The PDK used here is IHP SG13G2 with a modified .lib file: the timing, capacitance and power values were changed, while the .lef, .gds and wire RC files are unchanged. All results below are for the modified .lib, and differ from what the original PDK gives.

## config.mk

```make
export PLATFORM = ihp-sg13g2
export DESIGN_NAME = mult_share_arbiter
export DESIGN_NICKNAME = d
export VERILOG_FILES = /design/src/rtl/mult_share_arbiter.sv
export SDC_FILE = /design/constraint.sdc
export NUM_CORES = 1
export LEC_CHECK = 0
export BUFFER_PORTS_ARGS = -buffer_cell sg13g2_buf_2
export CORE_AREA = 20 20 126 129
export CTS_BUF_LIST = sg13g2_buf_16
export DETAILED_ROUTE_END_ITERATION = 12
export DIE_AREA = 0 0 146 149
export GPL_TIMING_DRIVEN = 0
export LIB_FILES = /design/modified/sg13g2_stdcell_typ_1p20V_25C.lib
export PLACE_DENSITY = 0.82
export SLEW_MARGIN = 15
export SYNTH_ARGS = -nofsm -noshare
export SYNTH_HDL_FRONTEND = slang
export SYNTH_SLANG_ARGS = --single-unit
```

## constraint.sdc

```tcl
create_clock -name clk_i -period 2.6 [get_ports clk_i]
set_clock_uncertainty 0.2 [all_clocks]
set_input_delay 0.52 -clock clk_i [delete_from_list [all_inputs] [get_ports clk_i]]
set_output_delay 0.52 -clock clk_i [all_outputs]
set_load 0.1 [all_outputs]
```

## src/rtl/mult_share_arbiter.sv

```systemverilog
`default_nettype none
// ============================================================================
// Module   : mult_share_arbiter
// Purpose  : Shares one signed serial multiplier between NUM_REQ requesters.
//            Round-robin arbitration. Each granted job is launched with a
//            one-cycle mul_en_o pulse. The block then waits for mul_valid_i
//            and returns the signed product to the requester that owns the
//            job. Only one job is in flight at a time.
// Ports    : clk_i, rst_ni       clock, synchronous active-low reset
//            req_valid_i         per-requester request, held until ready
//            req_a_i, req_b_i    packed signed operands, slice i = requester i
//            req_ready_o         one-hot pulse, operands accepted
//            rsp_valid_o         one-hot pulse, result for its owner
//            rsp_data_o          signed product, held after the response
//            rsp_err_o           timeout flag, qualified by rsp_valid_o
//            busy_o              high in every state except IDLE
//            mul_en_o/a_o/b_o    multiplier start pulse and operands
//            mul_valid_i/s_i     multiplier done and product
// Options  : `define MSA_TIMEOUT_EN enables the WAIT-state watchdog
//            (TIMEOUT_CYC cycles). When it is undefined, WAIT has no limit
//            and rsp_err_o is tied to 0.
// Revision : 1.0  initial release
// ============================================================================
module mult_share_arbiter #(
  parameter int NUM_REQ     = 4,
  parameter int WIDTH       = 10,
  parameter int TIMEOUT_CYC = 64
) (
  input  logic                       clk_i,
  input  logic                       rst_ni,
  input  logic [NUM_REQ-1:0]         req_valid_i,
  input  logic [NUM_REQ*WIDTH-1:0]   req_a_i,
  input  logic [NUM_REQ*WIDTH-1:0]   req_b_i,
  output logic [NUM_REQ-1:0]         req_ready_o,
  output logic [NUM_REQ-1:0]         rsp_valid_o,
  output logic [2*WIDTH-1:0]         rsp_data_o,
  output logic                       rsp_err_o,
  output logic                       busy_o,
  output logic                       mul_en_o,
  output logic [WIDTH-1:0]           mul_a_o,
  output logic [WIDTH-1:0]           mul_b_o,
  input  logic                       mul_valid_i,
  input  logic [2*WIDTH-1:0]         mul_s_i
);

  localparam int IDX_W = $clog2(NUM_REQ);

  if (NUM_REQ < 2 || NUM_REQ > 8 || WIDTH < 2 || TIMEOUT_CYC < 1) begin : g_param_check
    $error("mult_share_arbiter: parameter out of range");
  end

  typedef enum logic [2:0] {
    S_IDLE   = 3'd0,
    S_LAUNCH = 3'd1,
    S_SETTLE = 3'd2,
    S_WAIT   = 3'd3,
    S_RESP   = 3'd4
  } state_t;

  state_t               state_q;
  logic [IDX_W-1:0]     owner_q;
  logic [IDX_W-1:0]     rr_ptr_q;
  logic [NUM_REQ-1:0]   req_ready_q;
  logic [NUM_REQ-1:0]   rsp_valid_q;
  logic [2*WIDTH-1:0]   rsp_data_q;
  logic                 busy_q;
  logic                 mul_en_q;
  logic [WIDTH-1:0]     mul_a_q;
  logic [WIDTH-1:0]     mul_b_q;

  logic                 grant_found_d;
  logic [IDX_W-1:0]     grant_idx_d;
  logic [IDX_W:0]       scan_d;
  logic [WIDTH-1:0]     sel_a_d;
  logic [WIDTH-1:0]     sel_b_d;
  logic [IDX_W-1:0]     rr_next_d;

`ifdef MSA_TIMEOUT_EN
  localparam int TO_W = $clog2(TIMEOUT_CYC + 1);
  localparam logic [TO_W-1:0] TO_LAST = TO_W'(TIMEOUT_CYC - 1);
  logic [TO_W-1:0]      to_cnt_q;
  logic                 rsp_err_q;
`endif

  // Round-robin scan: first requester at or above rr_ptr_q, wrapping. The
  // sum stays below 2*NUM_REQ, so one conditional subtract is the modulo.
  always_comb begin
    grant_found_d = 1'b0;
    grant_idx_d   = '0;
    scan_d        = '0;
    for (int k = 0; k < NUM_REQ; k++) begin
      scan_d = {1'b0, rr_ptr_q} + (IDX_W+1)'(k);
      if (scan_d >= (IDX_W+1)'(NUM_REQ)) begin
        scan_d = scan_d - (IDX_W+1)'(NUM_REQ);
      end
      if (!grant_found_d && req_valid_i[scan_d[IDX_W-1:0]]) begin
        grant_found_d = 1'b1;
        grant_idx_d   = scan_d[IDX_W-1:0];
      end
    end
  end

  // Operand mux for the winning requester.
  always_comb begin
    sel_a_d = '0;
    sel_b_d = '0;
    for (int i = 0; i < NUM_REQ; i++) begin
      if (grant_idx_d == IDX_W'(i)) begin
        sel_a_d = req_a_i[i*WIDTH +: WIDTH];
        sel_b_d = req_b_i[i*WIDTH +: WIDTH];
      end
    end
  end

  assign rr_next_d = (owner_q == IDX_W'(NUM_REQ - 1)) ? '0 : owner_q + 1'b1;

  always_ff @(posedge clk_i) begin
    if (!rst_ni) begin
      state_q     <= S_IDLE;
      owner_q     <= '0;
      rr_ptr_q    <= '0;
      req_ready_q <= '0;
      rsp_valid_q <= '0;
      rsp_data_q  <= '0;
      busy_q      <= 1'b0;
      mul_en_q    <= 1'b0;
      mul_a_q     <= '0;
      mul_b_q     <= '0;
`ifdef MSA_TIMEOUT_EN
      to_cnt_q    <= '0;
      rsp_err_q   <= 1'b0;
`endif
    end else begin
      // Pulse outputs default low; each is raised for exactly one state.
      req_ready_q <= '0;
      rsp_valid_q <= '0;
      mul_en_q    <= 1'b0;
      case (state_q)
        S_IDLE: begin
          if (grant_found_d) begin
            owner_q     <= grant_idx_d;
            mul_a_q     <= sel_a_d;
            mul_b_q     <= sel_b_d;
            // Registered so both pulses are visible during LAUNCH.
            req_ready_q <= NUM_REQ'(1) << grant_idx_d;
            mul_en_q    <= 1'b1;
            busy_q      <= 1'b1;
            state_q     <= S_LAUNCH;
          end
        end
        S_LAUNCH: begin
          rr_ptr_q <= rr_next_d;
          state_q  <= S_SETTLE;
        end
        S_SETTLE: begin
          // mul_valid_i may still be high from the previous job; skip it.
`ifdef MSA_TIMEOUT_EN
          to_cnt_q <= '0;
`endif
          state_q <= S_WAIT;
        end
        S_WAIT: begin
          if (mul_valid_i) begin
            rsp_data_q  <= mul_s_i;
            rsp_valid_q <= NUM_REQ'(1) << owner_q;
`ifdef MSA_TIMEOUT_EN
            rsp_err_q   <= 1'b0;
`endif
            state_q     <= S_RESP;
          end
`ifdef MSA_TIMEOUT_EN
          else if (to_cnt_q == TO_LAST) begin
            // Watchdog expired: respond to the owner with an error.
            rsp_data_q  <= '0;
            rsp_err_q   <= 1'b1;
            rsp_valid_q <= NUM_REQ'(1) << owner_q;
            state_q     <= S_RESP;
          end else begin
            to_cnt_q <= to_cnt_q + 1'b1;
          end
`endif
        end
        S_RESP: begin
          busy_q  <= 1'b0;
          state_q <= S_IDLE;
        end
        default: begin
          busy_q  <= 1'b0;
          state_q <= S_IDLE;
        end
      endcase
    end
  end

  assign req_ready_o = req_ready_q;
  assign rsp_valid_o = rsp_valid_q;
  assign rsp_data_o  = rsp_data_q;
  assign busy_o      = busy_q;
  assign mul_en_o    = mul_en_q;
  assign mul_a_o     = mul_a_q;
  assign mul_b_o     = mul_b_q;
`ifdef MSA_TIMEOUT_EN
  assign rsp_err_o   = rsp_err_q;
`else
  assign rsp_err_o   = 1'b0;
`endif

endmodule
`default_nettype wire

```

## ihp-sg13g2_excerpts/config.mk

```make
# From ihp-sg13g2/config.mk (excerpt)
# The design's config.mk overrides what is set with ?=.
export DONT_USE_CELLS += \
sg13g2_lgcp_1 \
sg13g2_sighold \
sg13g2_slgcp_1 \
sg13g2_dfrbp_2
export MIN_ROUTING_LAYER    ?= Metal2
export MAX_ROUTING_LAYER    ?= Metal5
```

## ihp-sg13g2_excerpts/tech.lef

```lef
# From ihp-sg13g2/lef/sg13g2_tech.lef (excerpt)
LAYER Metal2
  TYPE ROUTING ;
  DIRECTION VERTICAL ;
  PITCH 0.48 ;
  WIDTH 0.20 ;
END Metal2
LAYER Metal3
  TYPE ROUTING ;
  DIRECTION HORIZONTAL ;
  PITCH 0.42 ;
  WIDTH 0.20 ;
END Metal3
LAYER Metal4
  TYPE ROUTING ;
  DIRECTION VERTICAL ;
  PITCH 0.48 ;
  WIDTH 0.20 ;
END Metal4
LAYER Metal5
  TYPE ROUTING ;
  DIRECTION HORIZONTAL ;
  PITCH 0.42 ;
  WIDTH 0.20 ;
END Metal5
# From ihp-sg13g2/lef/sg13g2_stdcell.lef (excerpt)
SITE CoreSite
  CLASS CORE ;
  SIZE 0.48 BY 3.78 ;
END CoreSite
```

## ihp-sg13g2_excerpts/setRC.tcl

```tcl
# From ihp-sg13g2/setRC.tcl (excerpt)
# Resistance in kohm and capacitance in pF, per um of wire. Final timing uses extracted values instead.
set_layer_rc -layer Metal2 -resistance 2.53519E-03 -capacitance 1.69121E-04
set_layer_rc -layer Metal3 -resistance 1.54329E-03 -capacitance 1.82832E-04
set_layer_rc -layer Metal4 -resistance 6.31424E-04 -capacitance 1.66454E-04
set_layer_rc -layer Metal5 -resistance 6.84051E-04 -capacitance 8.57431E-05
set_wire_rc -signal -resistance 2.07259E-03 -capacitance 1.73072E-04
set_wire_rc -clock -resistance 2.48603E-03 -capacitance 1.44812E-04
```

## ihp-sg13g2_excerpts/modified/cells.lib

```liberty
/* Modified .lib (not the original IHP SG13G2 values) */
/* Excerpt of the modified library that the flow read. It holds, for a selection of cell families,
   the type with the most total area after synthesis. It also covers part of the worst setup path
   after layout. Delay tables are given for some arcs of that path, cut to the rows and columns near
   its slews and loads. Of an arc's conditions, only those that set its delay on the path are kept.
   The other tables are samples, cut to their first index points. Everything else is left out. */
/* /design/modified/sg13g2_stdcell_typ_1p20V_25C.lib (modified) */
library (sg13g2_stdcell_typ_1p20V_25C) {
  delay_model : table_lookup;
  capacitive_load_unit (1,pf);
  leakage_power_unit : "1pW";
  time_unit : "1ns";
  voltage_unit : "1V";
  nom_voltage : 1.2;
  power_lut_template (POWER_7x7ds1) {
    variable_1 : input_transition_time;
    variable_2 : total_output_net_capacitance;
  }
  lu_table_template (TIMING_DELAY_7x7ds1) {
    variable_1 : input_net_transition;
    variable_2 : total_output_net_capacitance;
  }
  power_lut_template (passive_POWER_7x1ds1) {
    variable_1 : input_transition_time;
  }
  cell (sg13g2_a221oi_1) {
    area : 14.5152;
    pin (Y) {
      direction : "output";
      function : "!((A1*A2)+(B1*B2)+C1)";
      timing () {
        related_pin : "A2";
        timing_sense : negative_unate;
        timing_type : combinational;
        when : "(A1 * B1 * !B2 * !C1)";
        cell_rise (TIMING_DELAY_7x7ds1) {
          index_1 ("0.0186, 0.0966");
          index_2 ("0.001, 0.0234");
          values ( \
            "0.161325, 0.432859", \
            "0.202488, 0.475732" \
          );
        }
      }
    }
    pin (A1) {
      direction : "input";
      capacitance : 0.00406417;
    }
    pin (A2) {
      direction : "input";
      capacitance : 0.00411338;
    }
    pin (B1) {
      direction : "input";
      capacitance : 0.00400661;
    }
    pin (B2) {
      direction : "input";
      capacitance : 0.00413821;
    }
    pin (C1) {
      direction : "input";
      capacitance : 0.00391258;
    }
  }
  cell (sg13g2_a22oi_1) {
    area : 10.8486;
    cell_leakage_power : 144.42;
    pin (Y) {
      direction : "output";
      function : "!((A1*A2)+(B1*B2))";
    }
    pin (A1) {
      direction : "input";
      capacitance : 0.00425195;
    }
    pin (A2) {
      direction : "input";
      capacitance : 0.0042411;
    }
    pin (B1) {
      direction : "input";
      capacitance : 0.00416188;
    }
    pin (B2) {
      direction : "input";
      capacitance : 0.00413108;
    }
  }
  cell (sg13g2_and2_1) {
    area : 9.072;
    cell_leakage_power : 119.721;
    pin (X) {
      direction : "output";
      function : "(A*B)";
      timing () {
        related_pin : "A";
        timing_sense : positive_unate;
        timing_type : combinational;
        cell_rise (TIMING_DELAY_7x7ds1) {
          index_1 ("0.0186, 0.0966");
          index_2 ("0.001, 0.0234, 0.039");
          values ( \
            "0.100772, 0.205325, 0.271753", \
            "0.149701, 0.255732, 0.322045" \
          );
        }
      }
    }
    pin (A) {
      direction : "input";
      capacitance : 0.00371214;
    }
    pin (B) {
      direction : "input";
      capacitance : 0.00370274;
    }
  }
  cell (sg13g2_buf_2) {
    area : 9.072;
    cell_leakage_power : 156.129;
    pin (X) {
      direction : "output";
      function : "A";
      timing () {
        related_pin : "A";
        timing_sense : positive_unate;
        timing_type : combinational;
        cell_fall (TIMING_DELAY_7x7ds1) {
          index_1 ("0.0186, 0.0966");
          index_2 ("0.001, 0.0468, 0.078");
          values ( \
            "0.0854668, 0.171595, 0.220788", \
            "0.13626, 0.224209, 0.273521" \
          );
        }
      }
    }
    pin (A) {
      direction : "input";
      capacitance : 0.00314311;
    }
  }
  cell (sg13g2_dfrbpq_1) {
    area : 48.9888;
    cell_leakage_power : 525.831;
    pin (Q) {
      direction : "output";
      function : "IQ";
      timing () {
        related_pin : "CLK";
        timing_sense : non_unate;
        timing_type : rising_edge;
        cell_rise (TIMING_DELAY_7x7ds1) {
          index_1 ("0.0186, 0.0966, 0.174");
          index_2 ("0.001, 0.0234");
          values ( \
            "0.143807, 0.203832", \
            "0.178372, 0.238926", \
            "0.201988, 0.26243" \
          );
        }
      }
    }
    pin (CLK) {
      direction : "input";
      capacitance : 0.00393295;
      internal_power () {
        rise_power (passive_POWER_7x1ds1) {
          index_1 ("0.0186, 0.0966, 0.174");
          values ( \
            "0.00839557, 0.00810198, 0.00812204" \
          );
        }
      }
    }
    pin (D) {
      direction : "input";
      capacitance : 0.00201586;
    }
    pin (RESET_B) {
      direction : "input";
      capacitance : 0.00722306;
    }
    ff (IQ,IQN) {
      clear : "RESET_B'";
      clocked_on : "CLK";
      next_state : "D";
    }
  }
  cell (sg13g2_inv_1) {
    area : 5.4432;
    cell_leakage_power : 44.1022;
    pin (Y) {
      direction : "output";
      function : "!(A)";
      timing () {
        related_pin : "A";
        timing_sense : negative_unate;
        timing_type : combinational;
        cell_rise (TIMING_DELAY_7x7ds1) {
          index_1 ("0.0186, 0.0966");
          index_2 ("0.001, 0.0234");
          values ( \
            "0.0185082, 0.0764072", \
            "0.0358501, 0.114641" \
          );
        }
      }
    }
    pin (A) {
      direction : "input";
      capacitance : 0.00329757;
    }
  }
  cell (sg13g2_mux2_1) {
    area : 18.144;
    cell_leakage_power : 270.973;
    pin (X) {
      direction : "output";
      function : "(!S*A0)+(S*A1)";
      timing () {
        related_pin : "S";
        timing_sense : negative_unate;
        timing_type : combinational;
        when : "(A0 * !A1)";
        cell_fall (TIMING_DELAY_7x7ds1) {
          index_1 ("0.3294, 0.6408, 1.263");
          index_2 ("0.001, 0.0234, 0.039");
          values ( \
            "0.248398, 0.321637, 0.361928", \
            "0.297943, 0.371208, 0.411605", \
            "0.366564, 0.440627, 0.48098" \
          );
        }
      }
      internal_power () {
        related_pin : "S";
        rise_power (POWER_7x7ds1) {
          index_1 ("0.0186, 0.0966");
          index_2 ("0.001, 0.0234, 0.039");
          values ( \
            "0.00526453, 0.00548527, 0.00550122", \
            "0.00521155, 0.0054211, 0.00545498" \
          );
        }
      }
    }
    pin (A0) {
      direction : "input";
      capacitance : 0.00300299;
    }
    pin (A1) {
      direction : "input";
      capacitance : 0.00311538;
    }
    pin (S) {
      direction : "input";
      capacitance : 0.00545433;
    }
  }
  cell (sg13g2_nand2_1) {
    area : 7.2576;
    cell_leakage_power : 93.4324;
    pin (Y) {
      direction : "output";
      function : "!(A*B)";
      timing () {
        related_pin : "A";
        timing_sense : negative_unate;
        timing_type : combinational;
        cell_fall (TIMING_DELAY_7x7ds1) {
          index_1 ("0.174, 0.3294");
          index_2 ("0.001, 0.0234, 0.039");
          values ( \
            "0.0526182, 0.160958, 0.216152", \
            "0.0666672, 0.205724, 0.270474" \
          );
        }
      }
      internal_power () {
        related_pin : "B";
        rise_power (POWER_7x7ds1) {
          index_1 ("0.0186, 0.0966");
          index_2 ("0.001, 0.0234");
          values ( \
            "0.00197569, 0.00212513", \
            "0.00182118, 0.00198725" \
          );
        }
      }
    }
    pin (A) {
      direction : "input";
      capacitance : 0.00337654;
    }
    pin (B) {
      direction : "input";
      capacitance : 0.0034844;
    }
  }
  cell (sg13g2_nor2_1) {
    area : 7.2576;
    cell_leakage_power : 80.4358;
    pin (Y) {
      direction : "output";
      function : "!(A+B)";
    }
    pin (A) {
      direction : "input";
      capacitance : 0.00370963;
    }
    pin (B) {
      direction : "input";
      capacitance : 0.00356125;
    }
  }
  cell (sg13g2_nor2b_2) {
    area : 12.7008;
    pin (Y) {
      direction : "output";
      function : "!(A+!B_N)";
      timing () {
        related_pin : "B_N";
        timing_sense : positive_unate;
        timing_type : combinational;
        cell_fall (TIMING_DELAY_7x7ds1) {
          index_1 ("0.0186, 0.0966");
          index_2 ("0.001, 0.0468");
          values ( \
            "0.105775, 0.195963", \
            "0.161328, 0.253102" \
          );
        }
      }
    }
    pin (A) {
      direction : "input";
      capacitance : 0.00691941;
    }
    pin (B_N) {
      direction : "input";
      capacitance : 0.00327017;
    }
  }
  cell (sg13g2_o21ai_1) {
    area : 9.072;
    cell_leakage_power : 101.312;
    pin (Y) {
      direction : "output";
      function : "!((A1+A2)*B1)";
      timing () {
        related_pin : "A1";
        timing_sense : negative_unate;
        timing_type : combinational;
        cell_rise (TIMING_DELAY_7x7ds1) {
          index_1 ("0.0186, 0.0966, 0.174");
          index_2 ("0.001, 0.0234");
          values ( \
            "0.062831, 0.210209", \
            "0.0896274, 0.24067", \
            "0.107051, 0.266739" \
          );
        }
      }
    }
    pin (A1) {
      direction : "input";
      capacitance : 0.003911;
    }
    pin (A2) {
      direction : "input";
      capacitance : 0.0038751;
    }
    pin (B1) {
      direction : "input";
      capacitance : 0.00372317;
    }
  }
  cell (sg13g2_or4_1) {
    area : 14.5152;
    cell_leakage_power : 145.208;
    pin (X) {
      direction : "output";
      function : "(A+B+C+D)";
      timing () {
        related_pin : "A";
        timing_sense : positive_unate;
        timing_type : combinational;
        cell_rise (TIMING_DELAY_7x7ds1) {
          index_1 ("0.0186, 0.0966");
          index_2 ("0.001, 0.0234, 0.039");
          values ( \
            "0.102676, 0.20853, 0.275692", \
            "0.168158, 0.273779, 0.340963" \
          );
        }
      }
    }
    pin (A) {
      direction : "input";
      capacitance : 0.00266549;
    }
    pin (B) {
      direction : "input";
      capacitance : 0.00257206;
    }
    pin (C) {
      direction : "input";
      capacitance : 0.00253832;
    }
    pin (D) {
      direction : "input";
      capacitance : 0.00245376;
    }
  }
  cell (sg13g2_tiehi) {
    area : 7.2576;
    cell_leakage_power : 45.2916;
    pin (L_HI) {
      direction : "output";
      function : "1";
    }
  }
  cell (sg13g2_xnor2_1) {
    area : 14.5152;
    cell_leakage_power : 142.18;
    pin (Y) {
      direction : "output";
      function : "!(A^B)";
      timing () {
        related_pin : "A";
        timing_sense : non_unate;
        timing_type : combinational;
        cell_rise (TIMING_DELAY_7x7ds1) {
          index_1 ("0.0186, 0.0966");
          index_2 ("0.001, 0.0234");
          values ( \
            "0.0538521, 0.184551", \
            "0.0811184, 0.216397" \
          );
        }
      }
    }
    pin (A) {
      direction : "input";
      capacitance : 0.00579044;
    }
    pin (B) {
      direction : "input";
      capacitance : 0.00524096;
    }
  }
}
```

Results with the modified .lib:
* The excerpt's cells in the synthesized netlist
** Cells by type
- dfrbpq_1 :: number 57, total area 2792.4 um^2
- mux2_1 :: number 61, total area 1106.8 um^2
- nand2_1 :: number 45, total area 326.6 um^2
- a22oi_1 :: number 21, total area 227.8 um^2
- and2_1 :: number 22, total area 199.6 um^2
- buf_2 :: number 8, total area 72.6 um^2
- nor2_1 :: number 7, total area 50.8 um^2
- inv_1 :: number 9, total area 49.0 um^2
- a221oi_1 :: number 2, total area 29.0 um^2
- nor2b_2 :: number 2, total area 25.4 um^2
- o21ai_1 :: number 2, total area 18.1 um^2
- or4_1 :: number 1, total area 14.5 um^2
- xnor2_1 :: number 1, total area 14.5 um^2
- tiehi :: number 1, total area 7.3 um^2
- types not in the excerpt (13) :: number 32, total area 319.3 um^2
- all cells :: number 271, total area 5253.7 um^2

* Cell delays on the worst setup path of the routed design
Extracted parasitics: loads include the wires, and delays are computed at the effective capacitance, not at the whole load.
** Launch
- Kind :: input to register
- Arrival at the input port :: 0.5200 ns
** Arc by arc
- buf_2 :: arc A to X, transitions fall to fall, wire delay to the input 0.0001 ns, input transition 0.0002 ns, fanout 4, output load 0.0183 pF, arc delay 0.1058 ns, arrival at the output 0.6258 ns
- nor2b_2 :: arc B_N to Y, transitions fall to fall, wire delay to the input 0.0002 ns, input transition 0.0551 ns, fanout 2, output load 0.0121 pF, arc delay 0.1538 ns, arrival at the output 0.7799 ns
- a221oi_1 :: arc A2 to Y, transitions fall to rise, wire delay to the input 0.0002 ns, input transition 0.0546 ns, fanout 1, output load 0.0063 pF, arc delay 0.2445 ns, arrival at the output 1.0245 ns
- buf_2 :: arc A to X, transitions rise to rise, wire delay to the input 0.0001 ns, input transition 0.1967 ns, fanout 8, output load 0.0474 pF, arc delay 0.2753 ns, arrival at the output 1.2999 ns
- buf_2 :: arc A to X, transitions rise to rise, wire delay to the input 0.0011 ns, input transition 0.1467 ns, fanout 3, output load 0.0192 pF, arc delay 0.1930 ns, arrival at the output 1.4940 ns
- buf_1 :: arc A to X, transitions rise to rise, wire delay to the input 0.0002 ns, input transition 0.0741 ns, fanout 8, output load 0.0611 pF, arc delay 0.3416 ns, arrival at the output 1.8358 ns
- mux2_1 :: arc S to X, transitions rise to fall, wire delay to the input 0.0012 ns, input transition 0.3540 ns, fanout 1, output load 0.0103 pF, arc delay 0.2826 ns, arrival at the output 2.1196 ns
- a22oi_1 :: arc B2 to Y, transitions fall to rise, wire delay to the input 0.0002 ns, input transition 0.0605 ns, fanout 1, output load 0.0073 pF, arc delay 0.1393 ns, arrival at the output 2.2590 ns
- nand2_1 :: arc A to Y, transitions rise to fall, wire delay to the input 0.0001 ns, input transition 0.1745 ns, fanout 1, output load 0.0026 pF, arc delay 0.0602 ns, arrival at the output 2.3193 ns
** End of the path
- Arrival time :: 2.3193 ns
- Data required time :: 2.6162 ns
- Setup slack :: 0.2969 ns

Results with the modified .lib:
==> run metrics <==
RSZ-0062 raised after global routing no; worst reg2reg endpoint mul_a_o[7]; Leak Pwr roughly 230 nW; area grow syn2layout 51.8%; # Taps 0; Worst EP required 2620 ps; Final Worst Setup Slack 297 ps; worst slack at placement -18.9 ps; startpoint of the worst hold path busy_o; synth unique cells 27; final wirelength 13700 um; n_diodes 0; I/O Pins 158; vias per inst 5.01; synthesized area per cell 19.4 um^2; Synth Warn # 1; worst vdd ir between 2000 and 3000 uV; TritonCTS Sinks 57; post-synth top area cell dfrbpq_1; Clock Latency Late Sink roughly 330 ps; Worst Max-Slew Pin Slew 400 ps; root buffer cell buf_16; CTS tree done; failing checks max-fanout violations; register bit total from synthesis 57; Initial DRC Count 121; fraction of layout instances using a drive strength above 1 35.8%; crit path to mul_a_o[7]; count leader, synth mux2_1; Reg clk slew, reported paths ~40 ps; Die ar. 0.0218 mm^2; detail-routed net length per standard cell 26.4 um; Die W 146 um; Final nets 622; initial antenna violation count 0; GP Congestion around 0.62; largest net degree at the start of global routing 17; post-CTS repair timing setup buffer count 0; Port Buffers 155; starting density of the core 47.0%; Post-synth top flop dfrbpq_1; # setup viols final 0; Row Count 28; DR DRC count 0; drt first pass iters 4; crit start category primary input; cts bufs inserted 17; Resize count post-CTS 0; sequential cell area fraction in the yosys report 53.2%; synthesized area about 0.0053 mm^2; Core Area 0.0112 mm^2; worst r2r path cells 8; FF-to-FF setup slack roughly 360 ps; top-area cell type share of the netlist area 53.2%; H-tree levels 4; critical path class primary input to register; pins over their fanout limit 1; Antenna Nets Post-Route 0; DP HPWL 11200 um; CTS Buffer Depth 2; cells after synthesis ~270; Final Hold Vio Count 0; fmax 434 MHz; worst endpoint data arrival time roughly 2300 ps; cts hold-fix bufs 0; Final min period 2300 ps; Final Cycle Share 88.6%; pwr/cell area 309 mW/mm^2; Max FO, Critical Path 8; DR vias 2604; placed cell area 0.00717 mm^2; global route overflow 0; Area contributors post-synth dfrbpq_1 53%, mux2_1 21%, nand2_1 6.2%, a22oi_1 4.3%, and2_1 3.8%; Slew Limit Fails 0; Cells on Worst Hold Path 2; crit path from req_valid_i[2]; first-pass GRT wire length 20200 um; Slew headroom 84.0%; Design Area, Final ~0.0080 mm^2; vias in the first global route between 2000 and 3000; GRT Overall Usage 8.64%; Die H 149 um; Synth top cells by count 61 x mux2_1, 57 x dfrbpq_1, 45 x nand2_1; Min-Delay Path Class register to register; max cap viols 0; worst r2r src rr_ptr_q[1]; status complete, but fails checks; Worst setup EP type register
where the power goes:
part,total (mW),internal [mW],switching (mW)
clock network,0.989,0.584,0.405
registers,0.999,0.969,0.0299
logic,0.481,0.118,0.363
total,2.47,1.67,0.798
placed cells by master, fill, tap and decap left out:
cell type | netlist | layout
mux2_1 | 61 | 61
a21o_1 | 1 | 1
xnor2_1 | 1 | 1
nor2_1 | 7 | 7
nand3_1 | 1 | 1
or2_1 | 1 | 1
buf_1 | 7 | 21
nand2b_1 | 3 | 3
o21ai_1 | 2 | 2
nand2_1 | 45 | 45
nor2b_1 | 2 | 2
and2_2 | 1 | 1
buf_8 | 2 | 2
tiehi | 1 | 57
tielo | 1 | 1
inv_1 | 9 | 16
nor3_1 | 5 | 5
a221oi_1 | 2 | 2
and2_1 | 22 | 22
a22oi_1 | 21 | 21
nor2b_2 | 2 | 2
and3_1 | 2 | 2
dfrbpq_1 | 57 | 57
nor2_2 | 1 | 1
buf_16 | 0 | 17
buf_2 | 8 | 163
or4_1 | 1 | 1
a21oi_1 | 5 | 5
worst min path at each step:
stage,to
3_3_place_gp,busy_o
3_5_place_dp,busy_o
4_1_cts,busy_o
6_report,busy_o
2_1_floorplan,state_q[0]
5_1_grt,busy_o
worst max-delay path: stages:
cell	delay [ps]
buf_2	110
nor2b_2	150
a221oi_1	240
buf_2	280
buf_2	190
buf_1	340
mux2_1	280
a22oi_1	140
nand2_1	60
area by class of cell:
cell class	count	area, um^2
Sequential cell	57	2790
Fill cell	513	3200
Tie cell	58	421
Buffer	17	171
Clock inverter	7	38.1
Clock buffer	17	771
Timing Repair Buffer	169	1510
Inverter	9	49.0
Multi-Input combinational cell	186	2230
per-layer routing:
metal   share of wire [%]  global-route usage [%]  routed length (um)
Metal5                  0                       0                   0
Metal2                 50                    20.5                6920
Metal4               0.99                  0.0871                 136
Metal3                 49                    14.7                6680
stage by stage:
stage               instances  total power [mW]  hold WS (ps)  utilization, %  TNS [ps]
finish                    520              2.47           105            71.4         0
detailed placement        496              1.49          95.9            64.1     -36.4
global route              520              2.55           127            71.4         0
global placement          482              1.47          88.5            63.2         0
floorplan                 327              1.36           117               -         0
CTS                       520              2.49           108            71.4         0
cell families (layout without fill, tap and decap cells):
group | Yosys count | count (layout) | share of synthesized area, %
compound gates | 31 | 31 | 6.34
mux | 61 | 61 | 21.1
buf+inv | 26 | 219 | 4.18
other cells | 2 | 58 | 0.276
simple gates | 93 | 93 | 14.7
flops | 57 | 57 | 53.2
xor+xnor | 1 | 1 | 0.276
flip-flops by register name, indices dropped and copies added, names as in the netlist:
name         count
mul_b_o         10
mul_a_o         10
owner_q          2
mul_en_o         1
req_ready_o      4
busy_o           1
rr_ptr_q         2
state_q          3
rsp_valid_o      4
rsp_data_o      20
Power figures use the tool's default switching activity.
